Note: the PDK is modified. The flow below ran on IHP SG13G2 with a modified .lib file, in which the cells' delays, pin capacitances and power were randomly rescaled. The results are therefore not those of the original IHP SG13G2. The other PDK files (.lef, .gds, wire RC) are unchanged.

<file path="config.mk">
export PLATFORM = ihp-sg13g2
export DESIGN_NAME = ps2_key_matrix
export DESIGN_NICKNAME = d
export VERILOG_FILES = /design/src/rtl/ps2_key_matrix.sv
export SDC_FILE = /design/constraint.sdc
export NUM_CORES = 1
export LEC_CHECK = 0
export BUFFER_PORTS_ARGS = -buffer_cell sg13g2_buf_2
export CORE_ASPECT_RATIO = 1.4
export CORE_MARGIN = 25
export CORE_UTILIZATION = 50
export DETAILED_ROUTE_END_ITERATION = 6
export GPL_TIMING_DRIVEN = 0
export HOLD_SLACK_MARGIN = 0.08
export LIB_FILES = /design/modified/sg13g2_stdcell_typ_1p20V_25C.lib
export PLACE_DENSITY = 0.73
export SYNTH_ARGS = -nofsm -noshare
export SYNTH_HDL_FRONTEND = slang
export SYNTH_SLANG_ARGS = --single-unit
</file>
<file path="constraint.sdc">
create_clock -name clk_50m -period 5.11 [get_ports clk_50m]
set_clock_uncertainty 0.1 [all_clocks]
set_input_delay 0.2555 -clock clk_50m [delete_from_list [all_inputs] [get_ports clk_50m]]
set_output_delay 0.2555 -clock clk_50m [all_outputs]
set_load 0.05 [all_outputs]
</file>
<file path="src/rtl/ps2_key_matrix.sv">
// PS/2 keyboard receiver: sync + glitch filter, 11-bit framing, E0/F0 prefix decode, per-player held-key bitmaps.
// Latency: byte_valid/frame_err and bitmap updates appear one clk_50m cycle after the stop-bit falling edge.
// No backpressure: byte_valid is a one-cycle strobe; consumers must sample it when it pulses.
module ps2_key_matrix #(
  parameter int                  KEYS           = 5,
  parameter logic [16*KEYS-1:0]  KEYMAP         = 80'h5A4B3B4243_29231C1B1D,
  parameter int                  FILTER_LEN     = 8,
  parameter int                  TIMEOUT_CYCLES = 50000
) (
  input  logic            clk_50m,
  input  logic            rst,
  input  logic            kclk,
  input  logic            kdata,
  output logic [KEYS-1:0] player1_btns,
  output logic [KEYS-1:0] player2_btns,
  output logic            byte_valid,
  output logic [7:0]      byte_data,
  output logic            frame_err
);

  localparam int TW = $clog2(TIMEOUT_CYCLES + 1);
  localparam logic [7:0] CODE_BRK = 8'hF0;
  localparam logic [7:0] CODE_EXT = 8'hE0;

  logic          kclk_s1, kclk_s2, kdata_s1, kdata_s2;
  logic          kclk_f, kdata_f, kclk_prev;
  logic [7:0]    kclk_fc, kdata_fc;
  logic          fe;
  logic [3:0]    cnt;
  logic [8:0]    shift;      // {parity, data[7:0]} once nine bits are in
  logic [TW-1:0] tcnt;
  logic          brk, ext;
  logic          good;
  logic [KEYS-1:0] p1_next, p2_next;

  // Two-flop synchronisers for both asynchronous PS/2 lines, idle high.
  always_ff @(posedge clk_50m) begin
    if (rst) begin
      kclk_s1  <= 1'b1;
      kclk_s2  <= 1'b1;
      kdata_s1 <= 1'b1;
      kdata_s2 <= 1'b1;
    end else begin
      kclk_s1  <= kclk;
      kclk_s2  <= kclk_s1;
      kdata_s1 <= kdata;
      kdata_s2 <= kdata_s1;
    end
  end

  // Filtered lines flip only after FILTER_LEN consecutive samples disagree with them.
  always_ff @(posedge clk_50m) begin
    if (rst) begin
      kclk_f    <= 1'b1;
      kdata_f   <= 1'b1;
      kclk_fc   <= '0;
      kdata_fc  <= '0;
      kclk_prev <= 1'b1;
    end else begin
      kclk_prev <= kclk_f;
      if (kclk_s2 != kclk_f) begin
        if (kclk_fc == 8'(FILTER_LEN - 1)) begin
          kclk_f  <= kclk_s2;
          kclk_fc <= '0;
        end else begin
          kclk_fc <= kclk_fc + 8'd1;
        end
      end else begin
        kclk_fc <= '0;
      end
      if (kdata_s2 != kdata_f) begin
        if (kdata_fc == 8'(FILTER_LEN - 1)) begin
          kdata_f  <= kdata_s2;
          kdata_fc <= '0;
        end else begin
          kdata_fc <= kdata_fc + 8'd1;
        end
      end else begin
        kdata_fc <= '0;
      end
    end
  end

  assign fe   = kclk_prev & ~kclk_f;
  // Odd parity across data+parity, and the stop bit being sampled right now must be 1.
  assign good = (^shift) & kdata_f;

  // Candidate bitmaps if the completed byte is a plain make/break code; duplicates all update.
  always_comb begin
    p1_next = player1_btns;
    p2_next = player2_btns;
    for (int k = 0; k < KEYS; k++) begin
      if (shift[7:0] == KEYMAP[8*k +: 8])        p1_next[k] = ~brk;
      if (shift[7:0] == KEYMAP[8*(KEYS+k) +: 8]) p2_next[k] = ~brk;
    end
  end

  // Frame counter, timeout, completion strobes and prefix/bitmap state.
  always_ff @(posedge clk_50m) begin
    if (rst) begin
      cnt          <= '0;
      shift        <= '0;
      tcnt         <= '0;
      brk          <= 1'b0;
      ext          <= 1'b0;
      byte_valid   <= 1'b0;
      byte_data    <= '0;
      frame_err    <= 1'b0;
      player1_btns <= '0;
      player2_btns <= '0;
    end else begin
      byte_valid <= 1'b0;
      frame_err  <= 1'b0;
      if (fe) begin
        // An edge always beats a coincident timeout expiry.
        tcnt <= '0;
        case (cnt)
          4'd0: begin
            // A high sample here is noise, not a start bit: stay idle.
            if (!kdata_f) begin
              cnt   <= 4'd1;
              shift <= '0;
            end
          end
          4'd10: begin
            cnt <= 4'd0;
            if (good) begin
              byte_valid <= 1'b1;
              byte_data  <= shift[7:0];
              if (shift[7:0] == CODE_BRK) begin
                brk <= 1'b1;
              end else if (shift[7:0] == CODE_EXT) begin
                ext <= 1'b1;
              end else begin
                brk <= 1'b0;
                ext <= 1'b0;
                // Extended keys are unmapped, so E0-prefixed codes never touch the bitmaps.
                if (!ext) begin
                  player1_btns <= p1_next;
                  player2_btns <= p2_next;
                end
              end
            end else begin
              frame_err <= 1'b1;
              brk       <= 1'b0;
              ext       <= 1'b0;
            end
          end
          default: begin
            shift <= {kdata_f, shift[8:1]};
            cnt   <= cnt + 4'd1;
          end
        endcase
      end else if (cnt != 4'd0) begin
        if (tcnt == TW'(TIMEOUT_CYCLES - 1)) begin
          cnt       <= 4'd0;
          tcnt      <= '0;
          frame_err <= 1'b1;
          brk       <= 1'b0;
          ext       <= 1'b0;
        end else begin
          tcnt <= tcnt + 1'b1;
        end
      end else begin
        tcnt <= '0;
      end
    end
  end

endmodule

</file>
<file path="ihp-sg13g2_excerpts/config.mk">
# From ihp-sg13g2/config.mk (excerpt)
# A value set with ?= is a default, which the design's own settings replace.
export DONT_USE_CELLS += \
sg13g2_lgcp_1 \
sg13g2_sighold \
sg13g2_slgcp_1 \
sg13g2_dfrbp_2
export IO_PLACER_V ?= Metal2
export IO_PLACER_H ?= Metal3
export CORE_MARGIN ?= 17.5
export PLACE_DENSITY ?= 0.65
export MIN_ROUTING_LAYER    ?= Metal2
export MAX_ROUTING_LAYER    ?= Metal5
</file>
<file path="ihp-sg13g2_excerpts/tech.lef">
# From ihp-sg13g2/lef/sg13g2_tech.lef (excerpt)
LAYER Metal1
  TYPE ROUTING ;
  DIRECTION HORIZONTAL ;
  PITCH 0.42 ;
  WIDTH 0.16 ;
END Metal1
LAYER Metal2
  TYPE ROUTING ;
  DIRECTION VERTICAL ;
  PITCH 0.48 ;
  WIDTH 0.20 ;
END Metal2
LAYER Metal3
  TYPE ROUTING ;
  DIRECTION HORIZONTAL ;
  PITCH 0.42 ;
  WIDTH 0.20 ;
END Metal3
LAYER Metal4
  TYPE ROUTING ;
  DIRECTION VERTICAL ;
  PITCH 0.48 ;
  WIDTH 0.20 ;
END Metal4
LAYER Metal5
  TYPE ROUTING ;
  DIRECTION HORIZONTAL ;
  PITCH 0.42 ;
  WIDTH 0.20 ;
END Metal5
# From ihp-sg13g2/lef/sg13g2_stdcell.lef (excerpt)
SITE CoreSite
  CLASS CORE ;
  SIZE 0.48 BY 3.78 ;
END CoreSite
</file>
<file path="ihp-sg13g2_excerpts/setRC.tcl">
# From ihp-sg13g2/setRC.tcl (excerpt)
# kohm/um and pF/um, for estimates until the routed wires are extracted.
set_layer_rc -layer Metal2 -resistance 2.53519E-03 -capacitance 1.69121E-04
set_layer_rc -layer Metal3 -resistance 1.54329E-03 -capacitance 1.82832E-04
set_layer_rc -layer Metal4 -resistance 6.31424E-04 -capacitance 1.66454E-04
set_layer_rc -layer Metal5 -resistance 6.84051E-04 -capacitance 8.57431E-05
set_wire_rc -signal -resistance 2.07259E-03 -capacitance 1.73072E-04
set_wire_rc -clock -resistance 2.48603E-03 -capacitance 1.44812E-04
</file>
<file path="ihp-sg13g2_excerpts/modified/cells.lib">
/* Modified .lib (not the original IHP SG13G2 values) */
/* Excerpt of the modified library that the flow read. Cells: for some kinds of gate, the type with
   the most instances after synthesis of the first run. Some cells of the worst setup path after
   layout of the first run are included. Some of that path's arcs have their delay table, with only
   the index points near the path's slews and loads. Of an arc's conditions, only those that set its
   delay on the path are kept. The other tables are samples, cut to their first index points. Other
   cells, attributes and tables are omitted. */
/* /design/modified/sg13g2_stdcell_typ_1p20V_25C.lib (modified) */
library (sg13g2_stdcell_typ_1p20V_25C) {
  delay_model : table_lookup;
  capacitive_load_unit (1,pf);
  leakage_power_unit : "1pW";
  time_unit : "1ns";
  voltage_unit : "1V";
  nom_voltage : 1.2;
  power_lut_template (POWER_7x7ds1) {
    variable_1 : input_transition_time;
    variable_2 : total_output_net_capacitance;
  }
  lu_table_template (TIMING_DELAY_7x7ds1) {
    variable_1 : input_net_transition;
    variable_2 : total_output_net_capacitance;
  }
  power_lut_template (passive_POWER_7x1ds1) {
    variable_1 : input_transition_time;
  }
  cell (sg13g2_a21oi_1) {
    area : 9.072;
    cell_leakage_power : 210.638;
    pin (Y) {
      direction : "output";
      function : "!((A1*A2)+B1)";
      timing () {
        related_pin : "A2";
        timing_sense : negative_unate;
        timing_type : combinational;
        cell_fall (TIMING_DELAY_7x7ds1) {
          index_1 ("0.174, 0.3294, 0.6408");
          index_2 ("0.001, 0.0234, 0.039");
          values ( \
            "0.126209, 0.286934, 0.379586", \
            "0.162545, 0.360535, 0.463949", \
            "0.211957, 0.475856, 0.602055" \
          );
        }
      }
    }
    pin (A1) {
      direction : "input";
      capacitance : 0.00210974;
    }
    pin (A2) {
      direction : "input";
      capacitance : 0.00213464;
    }
    pin (B1) {
      direction : "input";
      capacitance : 0.0020148;
    }
  }
  cell (sg13g2_and2_1) {
    area : 9.072;
    cell_leakage_power : 167.884;
    pin (X) {
      direction : "output";
      function : "(A*B)";
      timing () {
        related_pin : "A";
        timing_sense : positive_unate;
        timing_type : combinational;
        cell_rise (TIMING_DELAY_7x7ds1) {
          index_1 ("0.0186, 0.0966, 0.174");
          index_2 ("0.001, 0.0234, 0.039");
          values ( \
            "0.0749162, 0.152643, 0.202027", \
            "0.111291, 0.190117, 0.239415", \
            "0.13516, 0.21492, 0.264474" \
          );
        }
      }
    }
    pin (A) {
      direction : "input";
      capacitance : 0.0021866;
    }
    pin (B) {
      direction : "input";
      capacitance : 0.00218106;
    }
  }
  cell (sg13g2_buf_1) {
    area : 7.2576;
    cell_leakage_power : 147.825;
    pin (X) {
      direction : "output";
      function : "A";
    }
    pin (A) {
      direction : "input";
      capacitance : 0.00181071;
    }
  }
  cell (sg13g2_buf_8) {
    area : 23.5872;
    pin (X) {
      direction : "output";
      function : "A";
      timing () {
        related_pin : "A";
        timing_sense : positive_unate;
        timing_type : combinational;
        cell_rise (TIMING_DELAY_7x7ds1) {
          index_1 ("0.0186, 0.0966");
          index_2 ("0.001, 0.1872, 0.312");
          values ( \
            "0.105036, 0.241977, 0.324447", \
            "0.176116, 0.315267, 0.397456" \
          );
        }
      }
    }
    pin (A) {
      direction : "input";
      capacitance : 0.00685262;
    }
  }
  cell (sg13g2_dfrbpq_1) {
    area : 48.9888;
    cell_leakage_power : 597.304;
    pin (Q) {
      direction : "output";
      function : "IQ";
      timing () {
        related_pin : "CLK";
        timing_sense : non_unate;
        timing_type : rising_edge;
        cell_rise (TIMING_DELAY_7x7ds1) {
          index_1 ("0.0186, 0.0966");
          index_2 ("0.001, 0.0234");
          values ( \
            "0.29543, 0.418741", \
            "0.366439, 0.490837" \
          );
        }
      }
    }
    pin (CLK) {
      direction : "input";
      capacitance : 0.0026035;
      internal_power () {
        rise_power (passive_POWER_7x1ds1) {
          index_1 ("0.0186, 0.0966, 0.174");
          values ( \
            "0.0117096, 0.0113001, 0.0113281" \
          );
        }
      }
    }
    pin (D) {
      direction : "input";
      capacitance : 0.00133444;
    }
    pin (RESET_B) {
      direction : "input";
      capacitance : 0.00478146;
    }
    ff (IQ,IQN) {
      clear : "RESET_B'";
      clocked_on : "CLK";
      next_state : "D";
    }
  }
  cell (sg13g2_inv_1) {
    area : 5.4432;
    cell_leakage_power : 60.4831;
    pin (Y) {
      direction : "output";
      function : "!(A)";
      timing () {
        related_pin : "A";
        timing_sense : negative_unate;
        timing_type : combinational;
        cell_rise (TIMING_DELAY_7x7ds1) {
          index_1 ("0.0186, 0.0966, 0.174");
          index_2 ("0.001, 0.0234");
          values ( \
            "0.0318753, 0.13159", \
            "0.0617418, 0.197437", \
            "0.0766619, 0.249597" \
          );
        }
      }
    }
    pin (A) {
      direction : "input";
      capacitance : 0.00215059;
    }
  }
  cell (sg13g2_mux2_1) {
    area : 18.144;
    cell_leakage_power : 455.727;
    pin (X) {
      direction : "output";
      function : "(!S*A0)+(S*A1)";
      timing () {
        related_pin : "S";
        timing_sense : negative_unate;
        timing_type : combinational;
        when : "(A0 * !A1)";
        cell_fall (TIMING_DELAY_7x7ds1) {
          index_1 ("0.0966, 0.174, 0.3294");
          index_2 ("0.001, 0.0234, 0.039");
          values ( \
            "0.323345, 0.447434, 0.515582", \
            "0.36334, 0.487208, 0.555636", \
            "0.42071, 0.544754, 0.612995" \
          );
        }
      }
    }
    pin (A0) {
      direction : "input";
      capacitance : 0.00272494;
    }
    pin (A1) {
      direction : "input";
      capacitance : 0.00282692;
    }
    pin (S) {
      direction : "input";
      capacitance : 0.0049493;
    }
  }
  cell (sg13g2_nand2_1) {
    area : 7.2576;
    cell_leakage_power : 72.3086;
    pin (Y) {
      direction : "output";
      function : "!(A*B)";
      timing () {
        related_pin : "A";
        timing_sense : negative_unate;
        timing_type : combinational;
        cell_rise (TIMING_DELAY_7x7ds1) {
          index_1 ("0.0186, 0.0966");
          index_2 ("0.001, 0.0234, 0.039");
          values ( \
            "0.0299878, 0.114656, 0.171727", \
            "0.0576914, 0.170957, 0.230064" \
          );
        }
      }
    }
    pin (A) {
      direction : "input";
      capacitance : 0.00213559;
    }
    pin (B) {
      direction : "input";
      capacitance : 0.00220381;
    }
  }
  cell (sg13g2_nor2_1) {
    area : 7.2576;
    cell_leakage_power : 87.8989;
    pin (Y) {
      direction : "output";
      function : "!(A+B)";
      timing () {
        related_pin : "A";
        timing_sense : negative_unate;
        timing_type : combinational;
        cell_rise (TIMING_DELAY_7x7ds1) {
          index_1 ("0.0186, 0.0966, 0.174");
          index_2 ("0.001, 0.0234");
          values ( \
            "0.0755062, 0.311251", \
            "0.118099, 0.367272", \
            "0.141242, 0.416153" \
          );
        }
      }
      internal_power () {
        related_pin : "B";
        rise_power (POWER_7x7ds1) {
          index_1 ("0.0186, 0.0966");
          index_2 ("0.001, 0.0234, 0.039");
          values ( \
            "0.00227585, 0.00270153, 0.00270408", \
            "0.00219086, 0.00244346, 0.00247965" \
          );
        }
      }
    }
    pin (A) {
      direction : "input";
      capacitance : 0.0026758;
    }
    pin (B) {
      direction : "input";
      capacitance : 0.00256877;
    }
  }
  cell (sg13g2_o21ai_1) {
    area : 9.072;
    cell_leakage_power : 207.69;
    pin (Y) {
      direction : "output";
      function : "!((A1+A2)*B1)";
      timing () {
        related_pin : "A2";
        timing_sense : negative_unate;
        timing_type : combinational;
        cell_rise (TIMING_DELAY_7x7ds1) {
          index_1 ("0.174, 0.3294, 0.6408");
          index_2 ("0.001, 0.0234");
          values ( \
            "0.221426, 0.585062", \
            "0.282185, 0.717044", \
            "0.371859, 0.927765" \
          );
        }
      }
    }
    pin (A1) {
      direction : "input";
      capacitance : 0.00262981;
    }
    pin (A2) {
      direction : "input";
      capacitance : 0.00260567;
    }
    pin (B1) {
      direction : "input";
      capacitance : 0.00250351;
    }
  }
  cell (sg13g2_or2_1) {
    area : 9.072;
    cell_leakage_power : 173.491;
    pin (X) {
      direction : "output";
      function : "(A+B)";
      timing () {
        related_pin : "A";
        timing_sense : positive_unate;
        timing_type : combinational;
        cell_rise (TIMING_DELAY_7x7ds1) {
          index_1 ("0.0186, 0.0966");
          index_2 ("0.001, 0.0234");
          values ( \
            "0.109915, 0.238565", \
            "0.182384, 0.312055" \
          );
        }
      }
    }
    pin (A) {
      direction : "input";
      capacitance : 0.00251812;
    }
    pin (B) {
      direction : "input";
      capacitance : 0.00234306;
    }
  }
  cell (sg13g2_tiehi) {
    area : 7.2576;
    cell_leakage_power : 106.261;
    pin (L_HI) {
      direction : "output";
      function : "1";
    }
  }
  cell (sg13g2_xnor2_1) {
    area : 14.5152;
    cell_leakage_power : 247.354;
    pin (Y) {
      direction : "output";
      function : "!(A^B)";
      timing () {
        related_pin : "B";
        timing_sense : positive_unate;
        timing_type : combinational;
        when : "A";
        cell_rise (TIMING_DELAY_7x7ds1) {
          index_1 ("0.0186, 0.0966, 0.174, 0.3294");
          index_2 ("0.001, 0.0234");
          values ( \
            "0.0844092, 0.167271", \
            "0.12441, 0.209141", \
            "0.150882, 0.236721", \
            "0.188273, 0.277208" \
          );
        }
      }
      timing () {
        related_pin : "B";
        timing_sense : non_unate;
        timing_type : combinational;
        cell_rise (TIMING_DELAY_7x7ds1) {
          index_1 ("0.0966, 0.174, 0.3294");
          index_2 ("0.001, 0.0234, 0.039");
          values ( \
            "0.0935445, 0.268117, 0.380105", \
            "0.115552, 0.310616, 0.423806", \
            "0.145338, 0.385018, 0.508655" \
          );
        }
      }
      internal_power () {
        related_pin : "B";
        rise_power (POWER_7x7ds1) {
          index_1 ("0.0186, 0.0966");
          index_2 ("0.001, 0.0234");
          values ( \
            "0.00827285, 0.00823846", \
            "0.00792217, 0.00808612" \
          );
        }
      }
    }
    pin (A) {
      direction : "input";
      capacitance : 0.00528448;
    }
    pin (B) {
      direction : "input";
      capacitance : 0.00478301;
    }
  }
}
</file>
Results with the modified .lib:
Yosys cells after proc, flatten, opt, wreduce, memory -nomap -nowiden:

Cells that the tools add are included.
Widths: inputs -> output; s select.

* logic and storage cells: 117
* output and inout port bits: 20
* bits of input ports: 4
* register bits: 74

* muxes and demuxes: 25
* reduce and logical (&&, ||, !) cells: 26
* eq/ne operators: 23
* add/subtract/negate cells: 4
* bitwise logic cells: 12

Operator list (number)
* $reduce_and 7->1: 10
* $eq 8x7->1 const B: 4
* $eq 8x5->1 const B: 3
* $eq 8x6->1 const B: 3
* $mux 1: 18
* $pmux 9 s2: 1
* $add 16x1->16 const B: 1
* $add 8x1->8 const B: 2
* $eq 16x16->1 const B: 1
* $eq 8x3->1 const B: 2
* $eq 8x8->1 const B: 2
* $mux 4: 4
* $not 1->1: 10
* $mux 9: 1
* $reduce_and 3->1: 3
* $reduce_or 3->1: 3
* $reduce_xor 9->1: 1
* $pmux 4 s2: 1
* $reduce_and 4->1: 2
* $ne 3x3->1 const B: 2
* $add 4x1->4 const B: 1
* $eq 4x4->1 const B: 1
* $logic_not 4->1: 1
* $ne 4x4->1 const B: 1
* 8 further kinds: 12

Logic depth before layout (Yosys ltp):

Gate-level depths: netlist of the first run.

* word-level depth: 6
* mapped depth: 8
* mapped depth without buffers: 6

Least setup slack after synthesis of the first run:

Ideal clock, no wire load.

* path kind: register to register
* start point: register shift[1]
* end point: register byte_data[4]
* path buffers: 2
* slack: 2.754 ns
* clock period less this slack: 2.356 ns
* required time: 4.747 ns
* setup time: 0.263 ns
* cell stages (with the launch flop): 9
* data arrival time: 1.993 ns
* cells stage by stage: dfrbpq_1 buf_8 xnor2_1 xnor2_1 xnor2_1 mux2_1 buf_8 o21ai_1 a21oi_1

* longest elaborated chain between the ends: 3

Ends and longest elaborated chain
* start: declaration: RTL line 30 `logic [8:0] shift;`
* start signal: assignment: RTL line 150 `shift <= {kdata_f, shift[8:1]};`
* $reduce_xor 9->1: RTL line 86 `assign good = (^shift) & kdata_f;`
* $and 1x1->1: RTL line 86
* $reduce_and 3->1 (no line)
* end signal: assignment: RTL line 129 `byte_data <= shift[7:0];`
* end: declaration: RTL line 17 `output logic [7:0] byte_data,`

Every way passes these cells.
A chain may end at the register's enable or synchronous reset.

Worst setup path after layout of the first run:

* start point: register shift[6]
* end point: register byte_data[1]

The elaborated chain is that of the path after synthesis.

Use of the excerpt's cells after synthesis of the first run:

Instances and area
* dfrbpq_1: number 74, area 3625.2 µm²
* nor2_1: number 59, area 428.2 µm²
* nand2_1: number 25, area 181.4 µm²
* xnor2_1: number 22, area 319.3 µm²
* a21oi_1: number 18, area 163.3 µm²
* o21ai_1: number 14, area 127.0 µm²
* or2_1: number 14, area 127.0 µm²
* mux2_1: number 10, area 181.4 µm²
* buf_1: number 9, area 65.3 µm²
* inv_1: number 9, area 49.0 µm²
* and2_1: number 8, area 72.6 µm²
* buf_8: number 3, area 70.8 µm²
* tiehi: number 1, area 7.3 µm²
* types not in the excerpt (16): number 111, area 1224.4 µm²
* all cells: number 377, area 6642.2 µm²

Cell delays on the worst setup path of the routed design of the first run:

With extracted wires. A load is pins plus wire; the timer also models wire resistance, so a delay can differ from the table's value at that load.

* path kind: register to register
* clock arrival at the launching flip-flop: 0.6228 ns

Arcs
* dfrbpq_1: timing arc CLK to Q, transitions rise to rise, wire delay to the input 0.0000 ns, input transition 0.0693 ns, output load 0.0085 pF, arc delay 0.3828 ns
* buf_8: timing arc A to X, transitions rise to rise, wire delay to the input 0.0001 ns, input transition 0.0836 ns, output load 0.0132 pF, arc delay 0.1733 ns
* buf_1: timing arc A to X, transitions rise to rise, wire delay to the input 0.0001 ns, input transition 0.0436 ns, output load 0.0368 pF, arc delay 0.3074 ns
* xnor2_1: timing arc B to Y, transitions rise to rise, wire delay to the input 0.0004 ns, input transition 0.2920 ns, output load 0.0054 pF, arc delay 0.1966 ns
* xnor2_1: timing arc B to Y, transitions rise to rise, wire delay to the input 0.0000 ns, input transition 0.1459 ns, output load 0.0062 pF, arc delay 0.1610 ns
* xnor2_1: timing arc B to Y, transitions rise to rise, wire delay to the input 0.0000 ns, input transition 0.1221 ns, output load 0.0145 pF, arc delay 0.2102 ns
* buf_1: timing arc A to X, transitions rise to rise, wire delay to the input 0.0001 ns, input transition 0.1911 ns, output load 0.0350 pF, arc delay 0.3883 ns
* mux2_1: timing arc S to X, transitions rise to fall, wire delay to the input 0.0001 ns, input transition 0.2792 ns, output load 0.0090 pF, arc delay 0.4467 ns
* buf_8: timing arc A to X, transitions fall to fall, wire delay to the input 0.0001 ns, input transition 0.0992 ns, output load 0.0119 pF, arc delay 0.1973 ns
* buf_1: timing arc A to X, transitions fall to fall, wire delay to the input 0.0001 ns, input transition 0.0431 ns, output load 0.0300 pF, arc delay 0.2506 ns
* o21ai_1: timing arc A2 to Y, transitions fall to rise, wire delay to the input 0.0003 ns, input transition 0.1853 ns, output load 0.0032 pF, arc delay 0.2629 ns
* a21oi_1: timing arc A2 to Y, transitions rise to fall, wire delay to the input 0.0000 ns, input transition 0.1931 ns, output load 0.0037 pF, arc delay 0.1504 ns

* data arrival time: 3.7517 ns
* required time: 5.3921 ns
* slack: 1.6404 ns

Results with the modified .lib:
==> summary by stage, run 1 <==
Power
The total power draw is 1.30 mW. The highest ir drop seen on vdd is 2.22 mV. The sequential share of power is 62.9%.

The leakage power summed over all cells is 579 nW. The switching portion of total power is 11.4%. Power spread over the standard cell area amounts to 162 nW/um2.

Per report_power, the combinational group accounts for 1.2% of the total. The internal power of the cells totals 1.15 mW. Per report_power, the clock group accounts for 35.9% of the total.

The net switching power is 148 uW.

Timing
Setup repair after global routing left no endpoint under its margin. The hold violation total from the final report was 0. The total setup violations reported at the end of the flow is 0.

The number of max-slew violations in the final report is 0. The number of max-fanout violations in the final report was 1. In this run the tightest slew margin relative to its limit is 80.4%. The fmax is 288 MHz. At the pin with the least slew margin, the transition time is 0.492 ns.

The total negative slack is 0 ns. The worst path in the final design needs a cycle of 3.47 ns, including I/O delays and setup. The share of the clock period used by the worst path after layout is 67.9%.

Cells and area
The total of fill cells in the finished design is 648. The combined flip-flop and latch cell area is 3630 um2. The area growth from synthesis to layout is 20.5%.

In the final layout, the share of cells above drive strength 1 is 10.2%. For this run, the number of standard cells in the final layout without fillers is 512. The end-of-flow core utilization is 62.4%. The number of antenna diodes is 0. The area of combinational cells with multiple inputs is 2790 um2. The count of nets after finishing is 512.

Yosys
For this run, the leading register cell type out of synthesis is sg13g2_dfrbpq_1. Synthesis handed over a netlist of 377 instances. The complex-gate fraction of the synthesized area is 6.06%. Measured against the total synthesized area, the mux share comes to 2.73%. The sequential cell area fraction in the yosys report is 54.6%. The simple-gate share of the synthesized area is 24.7%. Summing every instance area after synthesis gives 6640 um2.

The synthesized netlist devotes 8.52% of its cell area to XOR and XNOR gates. The Yosys warning count is 1. Yosys attributes the largest share of cell area to sg13g2_dfrbpq_1 55%, sg13g2_nor2_1 6.4%, sg13g2_xnor2_1 4.8%. In this run the biggest area consumer among cell types represents 54.6% of the synthesized area. The number of distinct library cell variants in the gate-level netlist after synthesis is 29.

The synthesized design contains 74 register bits. The synthesized design spends more area on one cell type than any other, namely sg13g2_dfrbpq_1. The combinational family with the most area after synthesis is simple AND/OR/NAND/NOR gates. The synthesized area per cell is 17.6 um2.

Setup path
STA classifies the critical path startpoint as a register. STA puts the critical path data arrival time at 3.75 ns. The slowest stage of the critical path is the sg13g2_mux2_1 cell.

The origin of the critical flop-to-flop path is shift[6]$_SDFFE_PP0P_. By startpoint and endpoint, the worst setup path is classified as reg -> reg. On the worst path, the slowest cell contributes a delay of 0.45 ns.

The number of cells on the worst reg-to-reg path is 11. STA puts the critical path data required time at 5.39 ns. The most critical setup path has its startpoint at shift[6]$_SDFFE_PP0P_. The critical path crosses 11 cells after its start point. Of all nets on the critical path, the largest fanout is 8.

The critical path buffer and inverter count is 5. The family with the most delay on the worst path is buffers and inverters. STA classifies the critical path endpoint as a register. Walking the worst path, the cells encountered are buf_8 > buf_1 > xnor2_1 > xnor2_1 > xnor2_1 > buf_1 > mux2_1 > buf_8 > buf_1 > o21ai_1 > a21oi_1.

Placement
Including well taps, the total number of placed cells is 486. The number of port buffers is 22. Routability-driven placement finished with a final weighted congestion of 0.499.

The HPWL reported at the end of detailed placement is 7.69 mm.

Global route
The number of global-route vias before repair was 2,795. The number of antenna violations at the first check in global routing is 0. The total overflow left after global routing is 0. Across every metal layer, demand over resource in global routing totals 5.36%. The maximum number of pins on one net before global-route repair is 17.

The first global-routing pass estimated 16.7 mm of wire.

Clock network
The tree is rooted in a sg13g2_buf_4. The worst-skew pair later-pin latency is 0.63 ns. In this run, post-CTS repair resized a total of 0 instances. The clock tree from TritonCTS is built. The clock passes through at most 2 buffers.

TritonCTS created 17 clock buffers. The CTS H-tree depth is 4. The tree built by TritonCTS fans out to 74 sinks. The number of setup buffers added after CTS is 0.

Clock-pin slew was measured on the worst setup and hold paths at 0.07 ns.

Drt
The routed length on Metal2 is 5.72 mm. For this block, the via count after detailed routing is 2,799. The number of remaining DRC errors is 0. The initial detailed-routing violation count is 178. The total iterations of the first detailed-routing run is 4.

The Metal3 wire length is 3.92 mm. The vias per cell is 5.47. Once detail routing completed, the nets flagged for antenna violations numbered 0. After detailed routing, the average wire length per cell comes to 19.5 um. Detailed routing placed a total of 350 um of wire on Metal4. The routed design has 9.99 mm of wire.

Floorplanning
The die width is 147 um. Across the placement rows, the number of tap cells is 0. The number of I/O pins is 24. The die covers 27,500 um2. The total core area is 12,800 um2.

Once the floorplan was initialized, standard cells occupied 51.8% of the core. In this run the core area contains 35 standard-cell rows. The die span in y is 186 um.

Job
The max-cap violation count is 0.

Outcome
The final reports fail on max-fanout violations. The flow ran to the end, but the final reports show violations.

Min path
The worst min-delay path startpoint is player2_btns[3]$_SDFFE_PP0P_. The path type of the worst min-delay path is reg -> reg. The hold path depth is 2.
-- logic make-up (layout without fill, tap and decap cells) --
logic type	after synthesis	after routing
multiplexers	10	10
flip-flops	74	74
AND/OR/NAND/NOR	187	187
XOR/XNOR	39	39
AO/OA/AOI/OAI	42	42
other	1	74
buffers and inverters	24	86
-- worst min-delay path, cell delays in order (launching register included) --
cell	delay, ns
sg13g2_dfrbpq_1	0.36
sg13g2_nand2b_1	0.06
sg13g2_a21oi_1	0.07
-- sequential cells by signal, summed over array words and instances (netlist names) --
register      cells
player1_btns      5
cnt               4
brk               1
ext               1
kdata_fc          8
kclk_s2           1
frame_err         1
kdata_s2          1
kclk_fc           8
byte_data         8
kclk_f            1
kclk_prev         1
player2_btns      5
kdata_s1          1
kclk_s1           1
tcnt             16
byte_valid        1
shift             9
kdata_f           1
-- power by group through the flow --
stage	clock, mW	sequential [mW]	combinational, mW
after floorplan	0	0.834	0.0102
after global placement	0	0.834	0.0129
after detailed placement	0	0.835	0.0139
after CTS	0.478	0.816	0.0156
after global routing	0.504	0.815	0.0190
final	0.466	0.817	0.0162
-- final cells by class --
type	count	share of cell area, %
Buffer	15	2.11
Clock buffer	23	5.99
Inverter	9	0.612
Multi-Input combinational cell	278	34.9
Sequential cell	74	45.3
Tie cell	74	6.71
Timing Repair Buffer	39	4.38
-- repair_timing --
action / in CTS / in global routing
hold endpoints to repair: 3 / 0
hold buffers: 3 / 0
endpoints found under the setup margin: 0 / 0
-- synth_stat cells (3+ instances only) --
master / count
sg13g2_a21oi_1: 18
sg13g2_a22oi_1: 8
sg13g2_and2_1: 8
sg13g2_and3_1: 3
sg13g2_buf_1: 9
sg13g2_buf_8: 3
sg13g2_dfrbpq_1: 74
sg13g2_inv_1: 9
sg13g2_mux2_1: 10
sg13g2_nand2_1: 25
sg13g2_nand2b_1: 10
sg13g2_nand3_1: 16
sg13g2_nand3b_1: 7
sg13g2_nand4_1: 10
sg13g2_nor2_1: 59
sg13g2_nor2b_1: 10
sg13g2_nor3_1: 8
sg13g2_nor4_1: 13
sg13g2_o21ai_1: 14
sg13g2_or2_1: 14
sg13g2_xnor2_1: 22
sg13g2_xor2_1: 17
-- metrics by stage --
stage                     hold WS [ns]  setup WS, ns  instance area [um2]
after floorplan                  0.364          2.75                 7170
after global placement           0.416          2.41                 7370
after detailed placement         0.426          1.74                 7470
after CTS                        0.467          1.68                 8000
after global routing             0.490          1.32                 8000
final                            0.459          1.64                 8000
-- routing by layer --
layer	track usage, %	part of all wire (%)
Metal3	7.31	39
Metal2	15.1	57
Metal5	0	0
Metal4	0	3.5
-- cell usage in the layout (no fill, tap or decap), types with 17 or more instances in the layout --
cell type        count
sg13g2_dfrbpq_1     74
sg13g2_tiehi        74
sg13g2_nor2_1       59
sg13g2_nand2_1      25
sg13g2_buf_2        24
sg13g2_buf_1        23
sg13g2_xnor2_1      22
sg13g2_buf_8        19
sg13g2_a21oi_1      18
sg13g2_xor2_1       17
-- worst paths after layout --
| path | slack, ns | end |
|---|---|---|
| hold reg to reg | 0.46 | player2_btns[3]$_SDFFE_PP0P_ |
| setup reg to reg | 1.64 | byte_data[1]$_SDFFE_PP0P_ |
| setup / recovery | 1.64 | byte_data[1]$_SDFFE_PP0P_ |
| hold / removal | 0.46 | player2_btns[3]$_SDFFE_PP0P_ |
Note: power is estimated with default switching activity, not from simulation.
==> run 2, diff against run 1 <==
==> constraint.sdc (replaced) <==
create_clock -name clk_50m -period 3.6 [get_ports clk_50m]
set_clock_uncertainty 0.1 [all_clocks]
set_input_delay 0.18 -clock clk_50m [delete_from_list [all_inputs] [get_ports clk_50m]]
set_output_delay 0.18 -clock clk_50m [all_outputs]
set_load 0.05 [all_outputs]
Results with the modified .lib:
==> run 2 against run 1 <==
The flow still finishes with violations (max-fanout violations). Combinational power rose by 41%. Power up 42%. Flip-flop and latch count unchanged. Via count increased by 0.21%. Largest power group unchanged.
==> summary by stage, run 2 (synthesis results as in run 1) <==
Setup path
The critical path data arrival time is 3.53 ns. At the worst endpoint, the required time is 3.89 ns. STA classifies the critical path endpoint as a register. On the worst path, the slowest cell contributes a delay of 0.38 ns. In this run the worst path has a maximum fanout of 8.

The signal on the critical path passes through buf_8 > buf_2 > xnor2_1 > xnor2_1 > xnor2_1 > buf_4 > mux2_1 > buf_8 > buf_1 > o21ai_1 > a21oi_1. The most used cell along the critical path is sg13g2_xnor2_1. The cell with the largest stage delay on the worst path is sg13g2_dfrbpq_1.

STA classifies the critical path startpoint as a register. The critical path class is reg -> reg.

Drt
The initial detailed-routing violation count is 170. The vias per cell is 5.48. In the routed design, unresolved DRC markers number 0.

The total iterations of the first detailed-routing run is 4. The final route contains 2,805 vias. The final wirelength is 9.99 mm. After detailed routing, the average wire length per cell comes to 19.5 um. The residual antenna-violating net count after detailed routing is 0.

Floorplanning
The cell row count is 35. The well-tap cell count is 0. The effective utilization at floorplan is 51.8%. During I/O placement, the number of pins put on the boundary was 24.

The total core area is 12,800 um2. The die is 147 um wide. The die span in y is 186 um. The floorplan step defined a die boundary enclosing 27,500 um2.

Clock network
Counting every sink on the clock net gives 74. The clock tree from TritonCTS is built. The total CTS buffers is 17.

The worst-skew pair later-pin latency is 0.63 ns. The number of buffers on the longest clock path is 2. The post-CTS clock slew at the launch and capture registers of the worst setup and hold paths is 0.07 ns. The cell at the root of the clock tree is sg13g2_buf_4.

In this run the number of H-tree levels came out at 4.

Timing
The share of the clock period used by the worst path after layout is 90.0%. Setup repair after global routing left no endpoint under its margin. The number of max-fanout violations in the final report is 1. The fmax is 309 MHz. The slew at the pin closest to its max-slew limit is 0.505 ns.

The number of max-slew violations in the final report is 0. The shortest clock period the worst path allows after layout is 3.24 ns. The hold violation total from the final report is 0. The total negative slack is 0 ns. Setup violations remaining at the end of the flow were counted as 0.

Headroom to the max-slew limit came out at 79.9%.

Global route
The number of global-route vias before repair is 2,795. The number of antenna violations at the first check in global routing is 0. Entering global routing, the biggest net connects 17 pins.

After global routing the overflow that remains totals 0. The first global-routing pass estimated 16.7 mm of wire. In the global route stage, overall resource usage came out at 5.36%.

Cells and area
The share of final-layout standard cells stronger than drive strength 1 is 10.5%. The top cell types in the final layout, fill and taps aside, are 74 x sg13g2_dfrbpq_1, 74 x sg13g2_tiehi, 59 x sg13g2_nor2_1. Once layout is complete, the utilization of the core stands at 62.4%.

The filler cells instantiated in the layout total 647. The top register by number of flip-flops is tcnt. The register with the most flip-flops in the layout has 16 of them. The largest registers in the layout are tcnt: 16 flops, shift: 9 flops. Relative to the synthesized area, the layout overhead comes to 20.6%. The number of antenna diodes in the final layout is 0. The final layout contains 512 nets.

Placement
The congestion estimate from routability-driven global placement came to 0.499. After legalization and detailed placement, the total HPWL measured 7.69 mm. Buffers placed on the I/O ports in this run total 22.

Job
The tool flagged a number of max-cap violations equal to 0.

Power
For this design the ratio of total power to cell area is 230 nW/um2. The worst-case IR drop observed on VDD is 3.15 mV. In this run the static leakage power is 579 nW.

Outcome
The run finished, with violations left. The checks that failed: max-fanout violations.

Min path
The worst hold path belongs to the class reg -> reg.
run 2: metrics by stage:
stage / power [mW] / setup WS (ns) / hold slack, ns / std cells / cell area [um2]
2_1_floorplan: 1.20 / 1.24 / 0.288 / 450 / 7170
3_5_place_dp: 1.20 / 0.229 / 0.418 / 486 / 7470
6_report: 1.84 / 0.360 / 0.459 / 512 / 8010
5_1_grt: 1.90 / 0.0654 / 0.458 / 512 / 8010
4_1_cts: 1.86 / 0.171 / 0.467 / 512 / 8000
3_3_place_gp: 1.20 / 0.904 / 0.415 / 472 / 7370
run 2: final timing paths:
path | start | endpoint | slack (ns) | cells past startpoint
max | shift[6]$_SDFFE_PP0P_ | byte_data[1]$_SDFFE_PP0P_ | 0.36 | 11
min | player2_btns[3]$_SDFFE_PP0P_ | player2_btns[3]$_SDFFE_PP0P_ | 0.46 | 2
max reg2reg | shift[6]$_SDFFE_PP0P_ | byte_data[1]$_SDFFE_PP0P_ | 0.36 | 11
min reg2reg | player2_btns[3]$_SDFFE_PP0P_ | player2_btns[3]$_SDFFE_PP0P_ | 0.46 | 2
run 2: worst max-delay path, delay by kind of cell, from the launching register on:
family          cells  cell delay, ns
xor+xnor            3            0.53
mux                 1            0.37
flops               1            0.38
compound gates      2            0.41
buf+inv             5            1.19
run 2: area by class of cell:
cell class                      count  area (um2)  share of cell area [%]
Buffer                             15         169                    2.11
Clock buffer                       23         479                    5.98
Inverter                            9        49.0                   0.612
Multi-Input combinational cell    278        2790                    34.9
Sequential cell                    74        3630                    45.3
Tie cell                           74         537                    6.70
Timing Repair Buffer               39         359                    4.48
run 2: routing by layer:
metal | global-route usage, % | vias to the layer above | wire (um)
Metal1 | - | 1537 | -
Metal2 | 15.1 | 1216 | 5750
Metal5 | 0 | - | 0
Metal4 | 0 | 0 | 352
Metal3 | 7.31 | 52 | 3890
run 2: timing repair:
item / 4_1_cts / 5_1_grt
endpoints found under the setup margin: 0 / 8
hold endpoints to repair: 3 / 0
hold buffers: 3 / 0
resized for setup: 0 / 3
setup buffers: 0 / 0
run 2: where the power goes:
group	internal [mW]	total [mW]	switching, mW
clock network	0.467	0.662	0.194
registers	1.16	1.16	0.000782
logic	0.00718	0.0229	0.0157
